==> src/rtl/cordic_pkg.sv <==
// cordic_pkg: shared constants, FSM encoding and saturation helper for the polar-to-rect CORDIC
package cordic_pkg;
  localparam int BAU_W = 16;
  localparam int ATAN_N = 12;
  localparam logic [15:0] INV_K = 16'd39797;
  localparam logic [ATAN_N-1:0][BAU_W-1:0] ATAN_TAB = {
    16'd5, 16'd10, 16'd20, 16'd41, 16'd81, 16'd163,
    16'd326, 16'd651, 16'd1297, 16'd2555, 16'd4836, 16'd8192
  };
  typedef enum logic [1:0] {IDLE, ROT, OUT} state_t;
  function automatic logic [8:0] sat9(input logic signed [31:0] v);
    return (v > 255) ? 9'h0ff : (v < -255) ? 9'h101 : v[8:0];
  endfunction
endpackage

==> src/rtl/cordic_atan_rom.sv <==
// cordic_atan_rom: micro-rotation angle lookup in binary angle units, zero past the table end
module cordic_atan_rom
  import cordic_pkg::*;
(
  input  logic [3:0]       i_idx,
  output logic [BAU_W-1:0] o_atan
);
  assign o_atan = (i_idx < 4'(ATAN_N)) ? ATAN_TAB[i_idx] : '0;
endmodule

==> src/rtl/polar_to_rect_cordic.sv <==
// polar_to_rect_cordic: iterative rotation-mode CORDIC turning (mag, angle) into rounded, saturated (x, y)
module polar_to_rect_cordic
  import cordic_pkg::*;
#(
  parameter int ITER = 12,
  parameter int FRAC = 8
) (
  input  logic       clk,
  input  logic       rst,
  input  logic       start,
  input  logic [7:0] mag,
  input  logic [7:0] angle,
  output logic       busy,
  output logic       done,
  output logic [8:0] x_out,
  output logic [8:0] y_out
);
  localparam int W = 11 + FRAC;
  localparam logic signed [W-1:0] HALF = W'(1 << (FRAC - 1));
  state_t r_state, w_next;
  logic [3:0] r_i;
  logic signed [W-1:0] r_x, r_y;
  logic signed [BAU_W-1:0] r_z;
  logic r_done;
  logic [8:0] r_x_out, r_y_out;
  logic [23:0] w_prod;
  logic signed [W-1:0] w_x0, w_xs, w_ys, w_xn, w_yn, w_xr, w_yr;
  logic signed [BAU_W-1:0] w_z0, w_zn;
  logic [BAU_W-1:0] w_atan;
  logic w_flip, w_pos, w_load;
  cordic_atan_rom u_rom (.i_idx(r_i), .o_atan(w_atan));
  // Angles in the left half-plane are pre-rotated by 180 deg so CORDIC only sees |z| <= 90 deg
  assign w_flip = angle[7] ^ angle[6];
  assign w_prod = {16'b0, mag} * {8'b0, INV_K};
  assign w_x0 = signed'(W'(w_prod >> (16 - FRAC)));
  assign w_z0 = {angle ^ {w_flip, 7'b0}, 8'b0};
  assign w_load = (r_state == IDLE) && start;
  assign w_pos = ~r_z[BAU_W-1];
  assign w_xs = r_x >>> r_i;
  assign w_ys = r_y >>> r_i;
  assign w_xn = w_pos ? r_x - w_ys : r_x + w_ys;
  assign w_yn = w_pos ? r_y + w_xs : r_y - w_xs;
  assign w_zn = w_pos ? r_z - signed'(w_atan) : r_z + signed'(w_atan);
  assign w_xr = (r_x + HALF) >>> FRAC;
  assign w_yr = (r_y + HALF) >>> FRAC;
  always_comb begin
    w_next = w_load ? ROT
           : (r_state == ROT && r_i == 4'(ITER - 1)) ? OUT
           : (r_state == OUT) ? IDLE : r_state;
  end
  always_ff @(posedge clk) begin
    if (rst) r_state <= IDLE;
    else r_state <= w_next;
  end
  always_ff @(posedge clk) begin
    if (rst) begin
      r_i <= '0;
      r_x <= '0;
      r_y <= '0;
      r_z <= '0;
      r_done <= 1'b0;
      r_x_out <= '0;
      r_y_out <= '0;
    end else begin
      r_done <= (r_state == OUT);
      if (w_load) begin
        r_i <= '0;
        r_x <= w_flip ? -w_x0 : w_x0;
        r_y <= '0;
        r_z <= w_z0;
      end else if (r_state == ROT) begin
        r_i <= r_i + 4'd1;
        r_x <= w_xn;
        r_y <= w_yn;
        r_z <= w_zn;
      end else if (r_state == OUT) begin
        r_x_out <= sat9(32'(w_xr));
        r_y_out <= sat9(32'(w_yr));
      end
    end
  end
  assign busy = (r_state != IDLE);
  assign done = r_done;
  assign x_out = r_x_out;
  assign y_out = r_y_out;
endmodule
==> config.mk <==
export PLATFORM = ihp-sg13g2
export DESIGN_NAME = polar_to_rect_cordic
export DESIGN_NICKNAME = d
export VERILOG_FILES = /design/src/rtl/cordic_pkg.sv /design/src/rtl/cordic_atan_rom.sv /design/src/rtl/polar_to_rect_cordic.sv
export SDC_FILE = /design/constraint.sdc
export NUM_CORES = 1
export LEC_CHECK = 0
export BUFFER_PORTS_ARGS = -buffer_cell sg13g2_buf_1
export CAP_MARGIN = 20
export CORE_MARGIN = 20
export CORE_UTILIZATION = 45
export CTS_BUF_LIST = sg13g2_buf_16
export CTS_CLUSTER_DIAMETER = 50
export CTS_CLUSTER_SIZE = 8
export DETAILED_ROUTE_END_ITERATION = 10
export PLACE_DENSITY = 0.65
export SYNTH_ARGS = -nofsm -noshare
export SYNTH_HDL_FRONTEND = slang
export SYNTH_SLANG_ARGS = --single-unit
==> constraint.sdc <==
create_clock -name clk -period 6.24 [get_ports clk]
set_input_delay 0.936 -clock clk [delete_from_list [all_inputs] [get_ports clk]]
set_output_delay 0.936 -clock clk [all_outputs]
set_load 0.01 [all_outputs]
Word-level counts from Yosys, hierarchy flattened
Memory sizes are Yosys's and may differ from the RTL's. A register that Yosys moved wholly into a read port is not among the register bits.
Cells that the tools add are included.

operators by class
  add/sub/neg operators = 10
  multipliers = 1
  magnitude comparators = 6
  eq/ne operators = 3
  shift-type cells = 2
  mux-type cells = 19
  bitwise operators = 4
  reductions and logical operators = 9

operators by type and width
  cell                   number
  $mux 19                5
  $mux 16                5
  $add 19x19->19         2
  $add 19x9->19 const B  2
  $sshr 19x4->19         2
  $sub 19x19->19         2
  $mux 9                 4
  $mul 8x16->24 const B  1
  $gt 11x9->1 const B    2
  $lt 11x9->1 const B    2
  $neg 16->19            1
  $add 16x16->16         1
  $sub 16x16->16         1
  $mux 4                 2
  $xor 8x8->8            1
  $reduce_bool 2->1      3
  $lt 4x5->1 const B     1
  $add 4x1->4 const B    1
  $eq 4x4->1 const B     1
  $lt 4x4->1 const B     1
  $mux 2                 2
  $reduce_and 3->1       1
  $reduce_bool 3->1      1
  $eq 2x1->1 const B     1
  7 further kinds        9

storage, ports and cells
  register bits after elaboration = 79
  ROM bits = 256
  input bits = 19
  output and inout bits = 20
  memories kept = 1

memories
  memory           depth  width  rd ports  clocked after Yosys merged registers in  write ports  RTL line              source
  (no name shown)  16     16     1         1                                        0            cordic_atan_rom.sv:8  assign o_atan = (i_idx < 4'(ATAN_N)) ? ATAN_TAB[i_idx] : '0;

Logic depth before layout (Yosys ltp)
Gate-level depths: netlist of run 1.

  depth after elaboration = 7
  mapped depth = 27

By module
From an unflattened synthesis of run 1, not the netlist that was laid out.

unflattened totals
  cell total of the unflattened synthesis = 2032
  area total of the unflattened synthesis = 24356.6 um^2

modules (own cells, without submodules)
  module                times used  cells an instance  area each (um^2)  seq. area each (um^2)
  polar_to_rect_cordic  1           1992               23919.4           3870.1
  cordic_atan_rom       1           40                 437.2             0.0

Worst setup path after synthesis of run 1
Ideal clock, no wire load.

  kind = input -> register
  start = input port mag[4]
  end = register r_x[12]
  setup time = 0.134 ns
  arrival = 3.529 ns
  setup slack = 2.577 ns
  stages = 24
  buffers on the path = 5
  cell sequence = buf_2 -> buf_4 -> and2_1 -> buf_2 -> xnor2_1 -> buf_1 -> o21ai_1 -> o21ai_1 -> a221oi_1 -> xnor2_1 -> xnor2_1 -> xnor2_1 -> nor2b_1 -> and2_1 -> and2_1 -> a221oi_1 -> xnor2_1 -> nand4_1 -> or3_1 -> buf_1 -> o21ai_1 -> a21oi_1 -> o21ai_1 -> a221oi_1

between the ends
  cells in the longest elaborated chain, start to end = 4

ends and longest elaborated chain
  element               RTL line                    source
  start, declared       polar_to_rect_cordic.sv:11  input logic [7:0] mag,
  $mul 8x16->24 *       polar_to_rect_cordic.sv:34  assign w_prod = {16'b0, mag} * {8'b0, INV_K};
  $neg 16->19           polar_to_rect_cordic.sv:68  r_x <= w_flip ? -w_x0 : w_x0;
  $mux 19 *             polar_to_rect_cordic.sv:68
  $mux 19 *             polar_to_rect_cordic.sv:66  if (w_load) begin
  end signal, assigned  polar_to_rect_cordic.sv:68
  end signal, assigned  polar_to_rect_cordic.sv:73  r_x <= w_xn;
  end, declared         polar_to_rect_cordic.sv:22  logic signed [W-1:0] r_x, r_y;

Mark *: on every way between the ends. The rest lies on a longest branch, timed or not.
A chain may end at the register's enable or synchronous reset.

Worst setup path after layout of run 1
  start = register r_i[1]
  end = register r_x[17]

between the ends
  cells in the longest elaborated chain, start to end = 5
  elaborated cells on any way between the ends = 6
  classes of those cells = add/sub: 2; shift: 1; mux: 3

ends and longest elaborated chain
  element                                           RTL line                    source
  start, declared                                   polar_to_rect_cordic.sv:21  logic [3:0] r_i;
  start signal, assigned                            polar_to_rect_cordic.sv:72  r_i <= r_i + 4'd1;
  $sshr 19x4->19 *                                  polar_to_rect_cordic.sv:40  assign w_ys = r_y >>> r_i;
  $sub 19x19->19 or $add 19x19->19 (tied branches)  polar_to_rect_cordic.sv:41  assign w_xn = w_pos ? r_x - w_ys : r_x + w_ys;
  $mux 19 *                                         polar_to_rect_cordic.sv:41
  $mux 19 *                                         polar_to_rect_cordic.sv:71  end else if (r_state == ROT) begin
  $mux 19 *                                         polar_to_rect_cordic.sv:66

Mark *: on every way between the ends. The rest lies on a longest branch, timed or not. The select of a mux whose other input is x is not followed.

==> impl_metrics.toml, run 1 <==
[place]
dpl_cell_area_mm2 = 0.0260
pre_cts_slack_ns = 1.76
gp_congestion = 0.507
dp_hpwl_um = 45700
placed_cells = 2181
port_buffers = 38

[worst_setup_path]
setup.worst_path.end_class = "flip-flop"
startpoint_type = "flip-flop"
crit_arrival_ns = 4.57
critical_path.top_delay_family = "simple AND/OR/NAND/NOR gates"
reg2reg_to = "r_x[17]$_SDFFE_PP0P_"
crit_fanout = 8
worstSetupPathType = "flip-flop to flip-flop"
max_stage_delay_ns = 0.30
crit_buf_inv = 4
r2r_start = "r_i[1]$_SDFFE_PP0P_"
rr_worst_depth = 23
r2r_slack_ns = 1.77
critPathSlowestCell = "or4_1"
worstPathCellList = "buf_1 > buf_1 > buf_1 > buf_1 > mux4_1 > nor2_1 > a21oi_2 > mux2_2 > or4_1 > nor3_2 > a21oi_2 > xor2_1 > and2_1 > a22oi_1 > nand4_1 > a21o_1 > nand4_1 > nand4_1 > a221oi_1 > o21ai_1 > xnor2_1 > mux2_1 > a21oi_2"
required_ns = 6.34
cp_common_cell = "buf_1"

[sta]
max-slew-margin-rel_pct = 72.4
finalCritPeriodShare_pct = 71.7
hold_viol = 0
tightestPinTransition_ns = 0.691
setup-tns-final_ns = 0
fin_crit_ns = 4.47
setup_violations = 0
worst_slack_ns = 1.77
drv_fanout = 1
maxSlewViolCount = 0
rsz0062_at_grt = "no"
max_freq_mhz = 224
skew_ns = 0.00714

[die]
dieArea_mm2 = 0.0791
n_tap_cell = 0
std_cell_rows = 63
die_w_um = 281
pin_count = 39
dieHeight_um = 281
coreArea_mm2 = 0.0574
start_util_pct = 45.6

[cells_and_area]
area_growth_pct = 2.22
final_cells = 2201
nFillCells = 3614
antennaDiodeCount = 0
drive_gt1_share_pct = 1.45
final_cell_area_mm2 = 0.0268
nNetsFinal = 2219

[yosys]
synthTopCellsByArea = "dfrbpq_1 (17%), xnor2_1 (9.3%), nor2_1 (7.3%)"
synthFlopType = "dfrbpq_1"
syn_avg_cell_area_um2 = 12.2
synth.top_cell.area_share_pct = 17.4
synth.largest_area_cell = "dfrbpq_1"
synth.distinct_cells = 38
syn_inst = 2138
synth_warnings = 1
ys_seq_area_share_pct = 17.4
syn_area_mm2 = 0.0262
yosys_register_bits = 93

[drt]
dr_wl_metal3_um = 25100
drc = 0
dr_wl_metal4_um = 2600
wl_metal2_um = 28100
dr.first_iter.drc_count = 1068
drt_first_pass_iters = 5
wire_per_inst_um = 25.4
wl_um = 55900
avgViaCountPerCell = 6.69
dr_total_vias = 14734
drtAntennaViolNets = 0

[power_and_ir_drop]
power_mw = 3.79
p_leak_nw = 2000
ir_drop_v = 0.00251
p_per_area_mw_per_mm2 = 142

[global_routing]
grt_first_pass_wirelength_um = 89700
grt_usage_pct = 9.15
grt_max_degree = 17
grt_pass1_vias = 14264
grt_overflow_total = 0
antenna_found_initial = 0

[cts]
cts_buffer_depth = 2
clock_sinks = 93
clock_latency_ns = 0.22
cts-hold-fix-buffers = 0
cts-root-buf = "buf_16"
cts_tree = "done"
cts_htree_levels = 4
cts_inserted_buffers = 17
cts_setup_buffers = 0
post_cts_resized = 0
clkSlewWorstSetupHoldPaths_ns = 0.03

[run_status]
status = "complete, but fails checks"
violations = "max-fanout violations"

[hold_path]
holdCritPathClass = "flip-flop to flip-flop"
min_to = "y_out[4]$_SDFFE_PP0P_"
min_path_cells = 2
worstHoldStart = "y_out[4]$_SDFFE_PP0P_"

[job]
maxCapViolations = 0
## report_power, final
| part | internal [mW] | switching (mW) |
|---|---|---|
| Clock | 0.394 | 0.199 |
| Sequential | 0.909 | 0.0733 |
| Combinational | 0.923 | 1.29 |
## through the flow
step	hold WS (ns)	util, %
detailed placement	0.295	45.3
finish	0.298	46.6
global route	0.329	46.6
global placement	0.293	45.3
CTS	0.304	46.6
floorplan	0.298	-
## layout by cell type, fill, tap and decap left out, types with 74 or more instances in the layout
cell type / n
inv_1: 90
a21oi_1: 178
o21ai_1: 189
buf_1: 220
nand2_1: 157
tiehi: 93
nor3_1: 74
nor2_1: 263
xnor2_1: 167
dfrbpq_1: 93
## cells by family (layout without fill, tap and decap cells)
logic type,after synthesis,after routing,synth area share (%)
simple gates,844,844,28.0
mux,112,112,11.4
buf+inv,359,330,11.3
compound gates,513,513,19.9
other cells,1,93,0.0277
flops,93,93,17.4
xor+xnor,216,216,12.0
## cell type report
| class | instances | area, um^2 | area share, % |
|---|---|---|---|
| clock buffers | 17 | 771 | 2.88 |
| multi-input cells | 1685 | 18700 | 69.7 |
| clock inverters | 3 | 16.3 | 0.0610 |
| tie cells | 93 | 675 | 2.52 |
| inverters | 90 | 495 | 1.85 |
| repair buffers | 220 | 1600 | 5.97 |
| flip-flops and latches | 93 | 4560 | 17.0 |
## worst max path at each step
| stage | depth (start not counted) | slack [ns] | from | end |
|---|---|---|---|---|
| 2_1_floorplan | 24 | 2.58 | mag[4] | r_x[12]$_SDFFE_PP0P_ |
| 3_3_place_gp | 23 | 1.84 | mag[3] | r_x[10]$_SDFFE_PP0P_ |
| 3_5_place_dp | 23 | 1.76 | mag[3] | r_x[10]$_SDFFE_PP0P_ |
| 4_1_cts | 23 | 1.90 | r_i[1]$_SDFFE_PP0P_ | r_x[17]$_SDFFE_PP0P_ |
| 5_1_grt | 22 | 1.43 | r_i[1]$_SDFFE_PP0P_ | r_x[17]$_SDFFE_PP0P_ |
| 6_report | 23 | 1.77 | r_i[1]$_SDFFE_PP0P_ | r_x[17]$_SDFFE_PP0P_ |
## worst register-to-register path: cells and delay by family, from the launching register on
family / cells / stage delay [ns]
mux: 3 / 0.69
buf+inv: 4 / 0.77
compound gates: 7 / 1.04
flops: 1 / 0.28
xor+xnor: 2 / 0.33
simple gates: 7 / 1.25
## routing by layer
layer   global-route usage (%)  vias up  part of all wire [%]
Metal1                       -     7456                     -
Metal2                    22.6     6781                    50
Metal4                   0.119        8                   4.7
Metal3                    14.7      489                    45
Metal5                       0        -                  0.13
## synthesized netlist by cell type (5+ instances only)
cell type and number:
nor2_1 263, o21ai_1 189, a21oi_1 178, buf_1 169
xnor2_1 167, nand2_1 157, dfrbpq_1 93, inv_1 87
nor3_1 74, buf_2 67, nand2b_1 67, mux2_1 63
a221oi_1 55, and2_1 52, a22oi_1 49, xor2_1 49
mux4_1 48, nand3_1 48, a21o_1 37, nor2b_1 34
or2_1 28, nor4_1 24, buf_4 23, nand4_1 19
or3_1 19, nand3b_1 18, and3_1 17, or4_1 11
and4_1 7, buf_8 7, a21oi_2 5
Power figures use the tool's default switching activity.
==> run 2, diff against run 1 <==
==> constraint.sdc (replaced) <==
create_clock -name clk -period 4.3 [get_ports clk]
set_input_delay 0.645 -clock clk [delete_from_list [all_inputs] [get_ports clk]]
set_output_delay 0.645 -clock clk [all_outputs]
set_load 0.01 [all_outputs]
==> run 2 against run 1 <==
Against the previous run:
- the flow still finishes with violations (max-fanout violations)
- fmax increased by 11%
- sequential power increased by 45%
- final cell count rose by 1.0%
- setup slack got worse by 1.5 ns
- clock-buffer cell count unchanged
- utilization rose by 0.36 points
- hold slack better by 0.00089 ns
- global-route usage is 0.26 points higher
- register-to-register slack worse by 1.5 ns
- non-clock buffer count is 22 higher
==> impl_metrics.toml, run 2 (same netlist as run 1, synthesis figures left out) <==
[cts]
clock_latency_ns = 0.23
cts_inserted_buffers = 17
clock_sinks = 93
cts_tree = "done"
cts-root-buf = "buf_16"
clkSlewWorstSetupHoldPaths_ns = 0.03
cts_buffer_depth = 2
cts-hold-fix-buffers = 0
cts_htree_levels = 4

[power_and_ir_drop]
ir_drop_v = 0.00397
clkPwrFrac_pct = 15.6
comb_power_share_pct = 58.6
switchingPower_mw = 2.28
power_mw = 5.52
p_sw_share_pct = 41.3
power.internal_mw = 3.24
p_leak_nw = 2000
p_seq_share_pct = 25.8
p_per_area_mw_per_mm2 = 205

[cells_and_area]
area_growth_pct = 3.01
multi_input_area_mm2 = 0.0187
final_cells = 2223
drive_gt1_share_pct = 1.89
regArea_mm2 = 0.00456
antennaDiodeCount = 0
final_util_pct = 47.0
nFillCells = 3567
final_common_cell = "nor2_1"
nNetsFinal = 2241
layout_common_cells = "nor2_1 (263), buf_1 (232), o21ai_1 (189)"

[global_routing]
grt_overflow_total = 0
grt_pass1_vias = 14477
grt_max_degree = 17
grt_usage_pct = 9.42
antenna_found_initial = 0
grt_first_pass_wirelength_um = 91900

[die]
n_tap_cell = 0
coreArea_mm2 = 0.0574
start_util_pct = 45.6
std_cell_rows = 63
dieHeight_um = 281
die_w_um = 281
dieArea_mm2 = 0.0791
pin_count = 39

[sta]
rsz0062_at_grt = "no"
max-slew-margin-rel_pct = 78.2
maxSlewViolCount = 0
skew_ns = 0.0126
max_freq_mhz = 249
finalCritPeriodShare_pct = 93.5
fin_crit_ns = 4.02
drv_fanout = 1
setup_violations = 0
hold_viol = 0
setup-tns-final_ns = 0
whs_ns = 0.299
tightestPinTransition_ns = 0.547

[worst_setup_path]
startpoint_type = "flip-flop"
max_stage_delay_ns = 0.31
worstSetupPathType = "flip-flop to flip-flop"
setup.worst_path.end_class = "flip-flop"
critical_path.top_delay_family = "simple AND/OR/NAND/NOR gates"
required_ns = 4.41
crit_fanout = 7
crit_arrival_ns = 4.13
crit_buf_inv = 3
worstPathCellList = "buf_2 > buf_8 > buf_1 > mux2_1 > mux4_1 > mux2_1 > or4_1 > nor3_2 > a21oi_2 > xor2_1 > and2_1 > a22oi_1 > nand4_1 > a21o_1 > nand4_1 > nand4_1 > a221oi_1 > o21ai_1 > and3_1 > nor4_2 > a21o_1"
cp_common_cell = "nand4_1"
critPathSlowestCell = "or4_1"

[place]
gp_congestion = 0.505
port_buffers = 38
dp_hpwl_um = 46500
placed_cells = 2201

[drt]
wl_um = 57300
avgViaCountPerCell = 6.68
dr.first_iter.drc_count = 1044
wire_per_inst_um = 25.8
drt_first_pass_iters = 4
dr_total_vias = 14842
drtAntennaViolNets = 0
drc = 0

[run_status]
violations = "max-fanout violations"
status = "complete, but fails checks"

[hold_path]
holdCritPathClass = "flip-flop to flip-flop"

[job]
maxCapViolations = 0
-- run 2: what timing repair did --
| action | in CTS | in global routing |
|---|---|---|
| setup buffers | 0 | 2 |
| endpoints found under the setup margin | 0 | 2 |
| hold endpoints to repair | 0 | 0 |
| gates resized for setup | 0 | 1 |
-- run 2: worst register-to-register path: cells and delay by family, from the launching register on --
family,cells,stage delay [ns]
AOI/OAI and AO/OA,6,1.01
DFF,1,0.30
buffers and inverters,3,0.47
xor gates and xnor gates,1,0.20
muxes,3,0.59
and+or+nand+nor,8,1.35
-- run 2: routing by layer --
layer   vias to the layer above  track usage (%)  wire length, um
Metal5                        -                0               67
Metal4                        8            0.201             2960
Metal3                      506             15.1            25700
Metal2                     6822             23.2            28500
Metal1                     7506                -                -
-- run 2: power by group through the flow --
stage               registers [mW]  logic, mW  clock network [mW]
finish                        1.42       3.23               0.861
global route                  1.44       3.58               0.910
CTS                           1.42       3.19               0.877
detailed placement            1.43       3.17                   0
global placement              1.43       3.10                   0
floorplan                     1.34       2.82                   0
-- run 2: final timing paths --
kind                      endpoint                  start  depth (start not counted)  slack, ns
max           r_x[18]$_SDFFE_PP0P_    r_i[1]$_SDFFE_PP0P_                         21       0.28
min          y_out[3]$_SDFFE_PP0P_  y_out[3]$_SDFFE_PP0P_                          2       0.30
max reg2reg   r_x[18]$_SDFFE_PP0P_    r_i[1]$_SDFFE_PP0P_                         21       0.28
min reg2reg  y_out[3]$_SDFFE_PP0P_  y_out[3]$_SDFFE_PP0P_                          2       0.30
-- run 2: final cells by class --
class / instances / area share, %
sequential: 93 / 16.9
tie: 93 / 2.50
clock buffer: 17 / 2.86
multi-input combinational: 1685 / 69.2
inverter: 90 / 1.84
clock inverter: 3 / 0.0605
timing repair buffer: 242 / 6.69
-- run 2: stage by stage --
stage	area, um^2	worst slack (ns)
after floorplan	26800	0.928
after global placement	26200	0.433
after detailed placement	26200	0.329
after CTS	27000	0.296
after global routing	27000	0.0305
final	27000	0.281
==> run 3, diff against run 2 <==
==> constraint.sdc (replaced) <==
create_clock -name clk -period 4.5 [get_ports clk]
set_input_delay 0.675 -clock clk [delete_from_list [all_inputs] [get_ports clk]]
set_output_delay 0.675 -clock clk [all_outputs]
set_load 0.01 [all_outputs]
==> run 3 against run 2 <==
Against the previous run:
- the flow still finishes with violations (max-fanout violations)
- final cell count is 0.49% lower
- non-clock buffer count is 11 lower
- flip-flop and latch count stayed put
- clock skew is 0.0080 ns lower
- routed wire length is 0.94% lower
- clock power is 4.6% lower
- global-route usage is 0.16 points lower
- hold slack worse by 0.0016 ns
- via count is 0.44% higher
- sequential power is 4% lower
- critical endpoint is now r_x[17]$_SDFFE_PP0P_
- largest cell class unchanged
==> impl_metrics.toml, run 3 (same netlist as run 1, synthesis figures left out) <==
[run_status]
status = "complete, but fails checks"
violations = "max-fanout violations"

[cts]
cts_inserted_buffers = 17
clock_sinks = 93
cts_buffer_depth = 2
cts-root-buf = "buf_16"
post_cts_resized = 0
cts_htree_levels = 4
cts_tree = "done"
clkSlewWorstSetupHoldPaths_ns = 0.03
cts_setup_buffers = 0
clock_latency_ns = 0.23
cts-hold-fix-buffers = 0

[drt]
dr.first_iter.drc_count = 1086
drt_first_pass_iters = 5
wire_per_inst_um = 25.6
dr_total_vias = 14907
wl_um = 56700
drc = 0
avgViaCountPerCell = 6.74
drtAntennaViolNets = 0

[worst_setup_path]
startpoint = "r_i[1]$_SDFFE_PP0P_"
required_ns = 4.60
crit_fanout = 8
r2r_start = "r_i[1]$_SDFFE_PP0P_"
crit_arrival_ns = 4.18
setup.worst_path.end_class = "flip-flop"
startpoint_type = "flip-flop"
worstSetupPathType = "flip-flop to flip-flop"

[cells_and_area]
antennaDiodeCount = 0
layout_common_cells = "nor2_1 (263), buf_1 (222), o21ai_1 (189)"
multi_input_area_mm2 = 0.0187
final_cell_area_mm2 = 0.0269
area_growth_pct = 2.63
final_common_cell = "nor2_1"
regArea_mm2 = 0.00456
drive_gt1_share_pct = 1.85
nNetsFinal = 2230
nFillCells = 3617
final_util_pct = 46.8

[die]
std_cell_rows = 63
coreArea_mm2 = 0.0574
n_tap_cell = 0
dieArea_mm2 = 0.0791
die_w_um = 281
pin_count = 39
start_util_pct = 45.6
dieHeight_um = 281

[power_and_ir_drop]
ir_drop_v = 0.00358
p_leak_nw = 2000
switchingPower_mw = 2.17
p_sw_share_pct = 41.3
p_seq_share_pct = 25.9
comb_power_share_pct = 58.5
clkPwrFrac_pct = 15.6
power_mw = 5.27
p_per_area_mw_per_mm2 = 196
power.internal_mw = 3.09

[global_routing]
grt_overflow_total = 0
grt_pass1_vias = 14234
grt_usage_pct = 9.25
antenna_found_initial = 0
grt_max_degree = 17
grt_first_pass_wirelength_um = 90100

[place]
dp_hpwl_um = 46300
dpl_cell_area_mm2 = 0.0261
pre_cts_slack_ns = 0.434
gp_congestion = 0.510
port_buffers = 38

[hold_path]
holdCritPathClass = "flip-flop to flip-flop"
worstHoldStart = "y_out[2]$_SDFFE_PP0P_"

[sta]
worst_slack_ns = 0.414
max-slew-margin-rel_pct = 74.5
maxSlewViolCount = 0
fin_crit_ns = 4.09
hold_viol = 0
rsz0062_at_grt = "no"
finalCritPeriodShare_pct = 90.8
skew_ns = 0.00460
max_freq_mhz = 245
setup-tns-final_ns = 0
setup_violations = 0
drv_fanout = 1
tightestPinTransition_ns = 0.640

[job]
maxCapViolations = 0
## run 3: cell types whose count changed in the layout (fill, tap and decap cells not counted)
cell | previous run | this run
buf_1 | 232 | 222
buf_4 | 0 | 2
buf_8 | 2 | 0
buf_2 | 8 | 7
## run 3: worst paths after layout
path	to	slack, ns	depth (start not counted)
worst max-delay path	r_x[17]$_SDFFE_PP0P_	0.41	22
worst min register to register	y_out[2]$_SDFFE_PP0P_	0.30	2
worst min-delay path	y_out[2]$_SDFFE_PP0P_	0.30	2
worst max register to register	r_x[17]$_SDFFE_PP0P_	0.41	22
## run 3: routing by layer
metal   part of all wire [%]  vias to the layer above  routed length (um)  global-route usage [%]
Metal5                 0.083                        -                  47                       0
Metal1                     -                     7473                   -                       -
Metal3                    46                      531               26000                    15.2
Metal4                   5.4                       12                3080                   0.228
Metal2                    49                     6891               27600                    22.4
## run 3: metrics by stage
stage                     std cells  hold WS [ns]
after global placement         2192         0.293
after detailed placement       2192         0.294
after CTS                      2212         0.302
after floorplan                2230         0.298
after global routing           2212         0.321
final                          2212         0.298
## run 3: worst max-delay path, stage by stage (launching register included)
cell	delay (ns)
dfrbpq_1	0.22
buf_4	0.16
buf_1	0.19
buf_2	0.22
mux4_1	0.28
mux2_1	0.15
mux2_1	0.19
xnor2_1	0.12
o21ai_1	0.11
nand4_1	0.20
and4_1	0.15
nor4_1	0.26
a21o_1	0.19
a22oi_1	0.13
nor4_1	0.19
a21o_1	0.19
a22oi_1	0.10
nor2_1	0.12
a221oi_1	0.14
o21ai_1	0.23
xnor2_1	0.15
mux2_1	0.19
a21oi_2	0.06
## run 3: area by class of cell
class,instances,area share [%]
Sequential cell,93,17.0
Inverter,90,1.84
Clock buffer,17,2.87
Multi-Input combinational cell,1685,69.4
Clock inverter,3,0.0608
Timing Repair Buffer,231,6.34
Tie cell,93,2.51
## run 3: power by group through the flow
stage | logic, mW | clock network [mW] | registers [mW]
2_1_floorplan | 2.69 | 0 | 1.28
3_3_place_gp | 2.96 | 0 | 1.37
3_5_place_dp | 3.02 | 0 | 1.37
4_1_cts | 3.04 | 0.841 | 1.36
5_1_grt | 3.40 | 0.873 | 1.38
6_report | 3.08 | 0.821 | 1.36
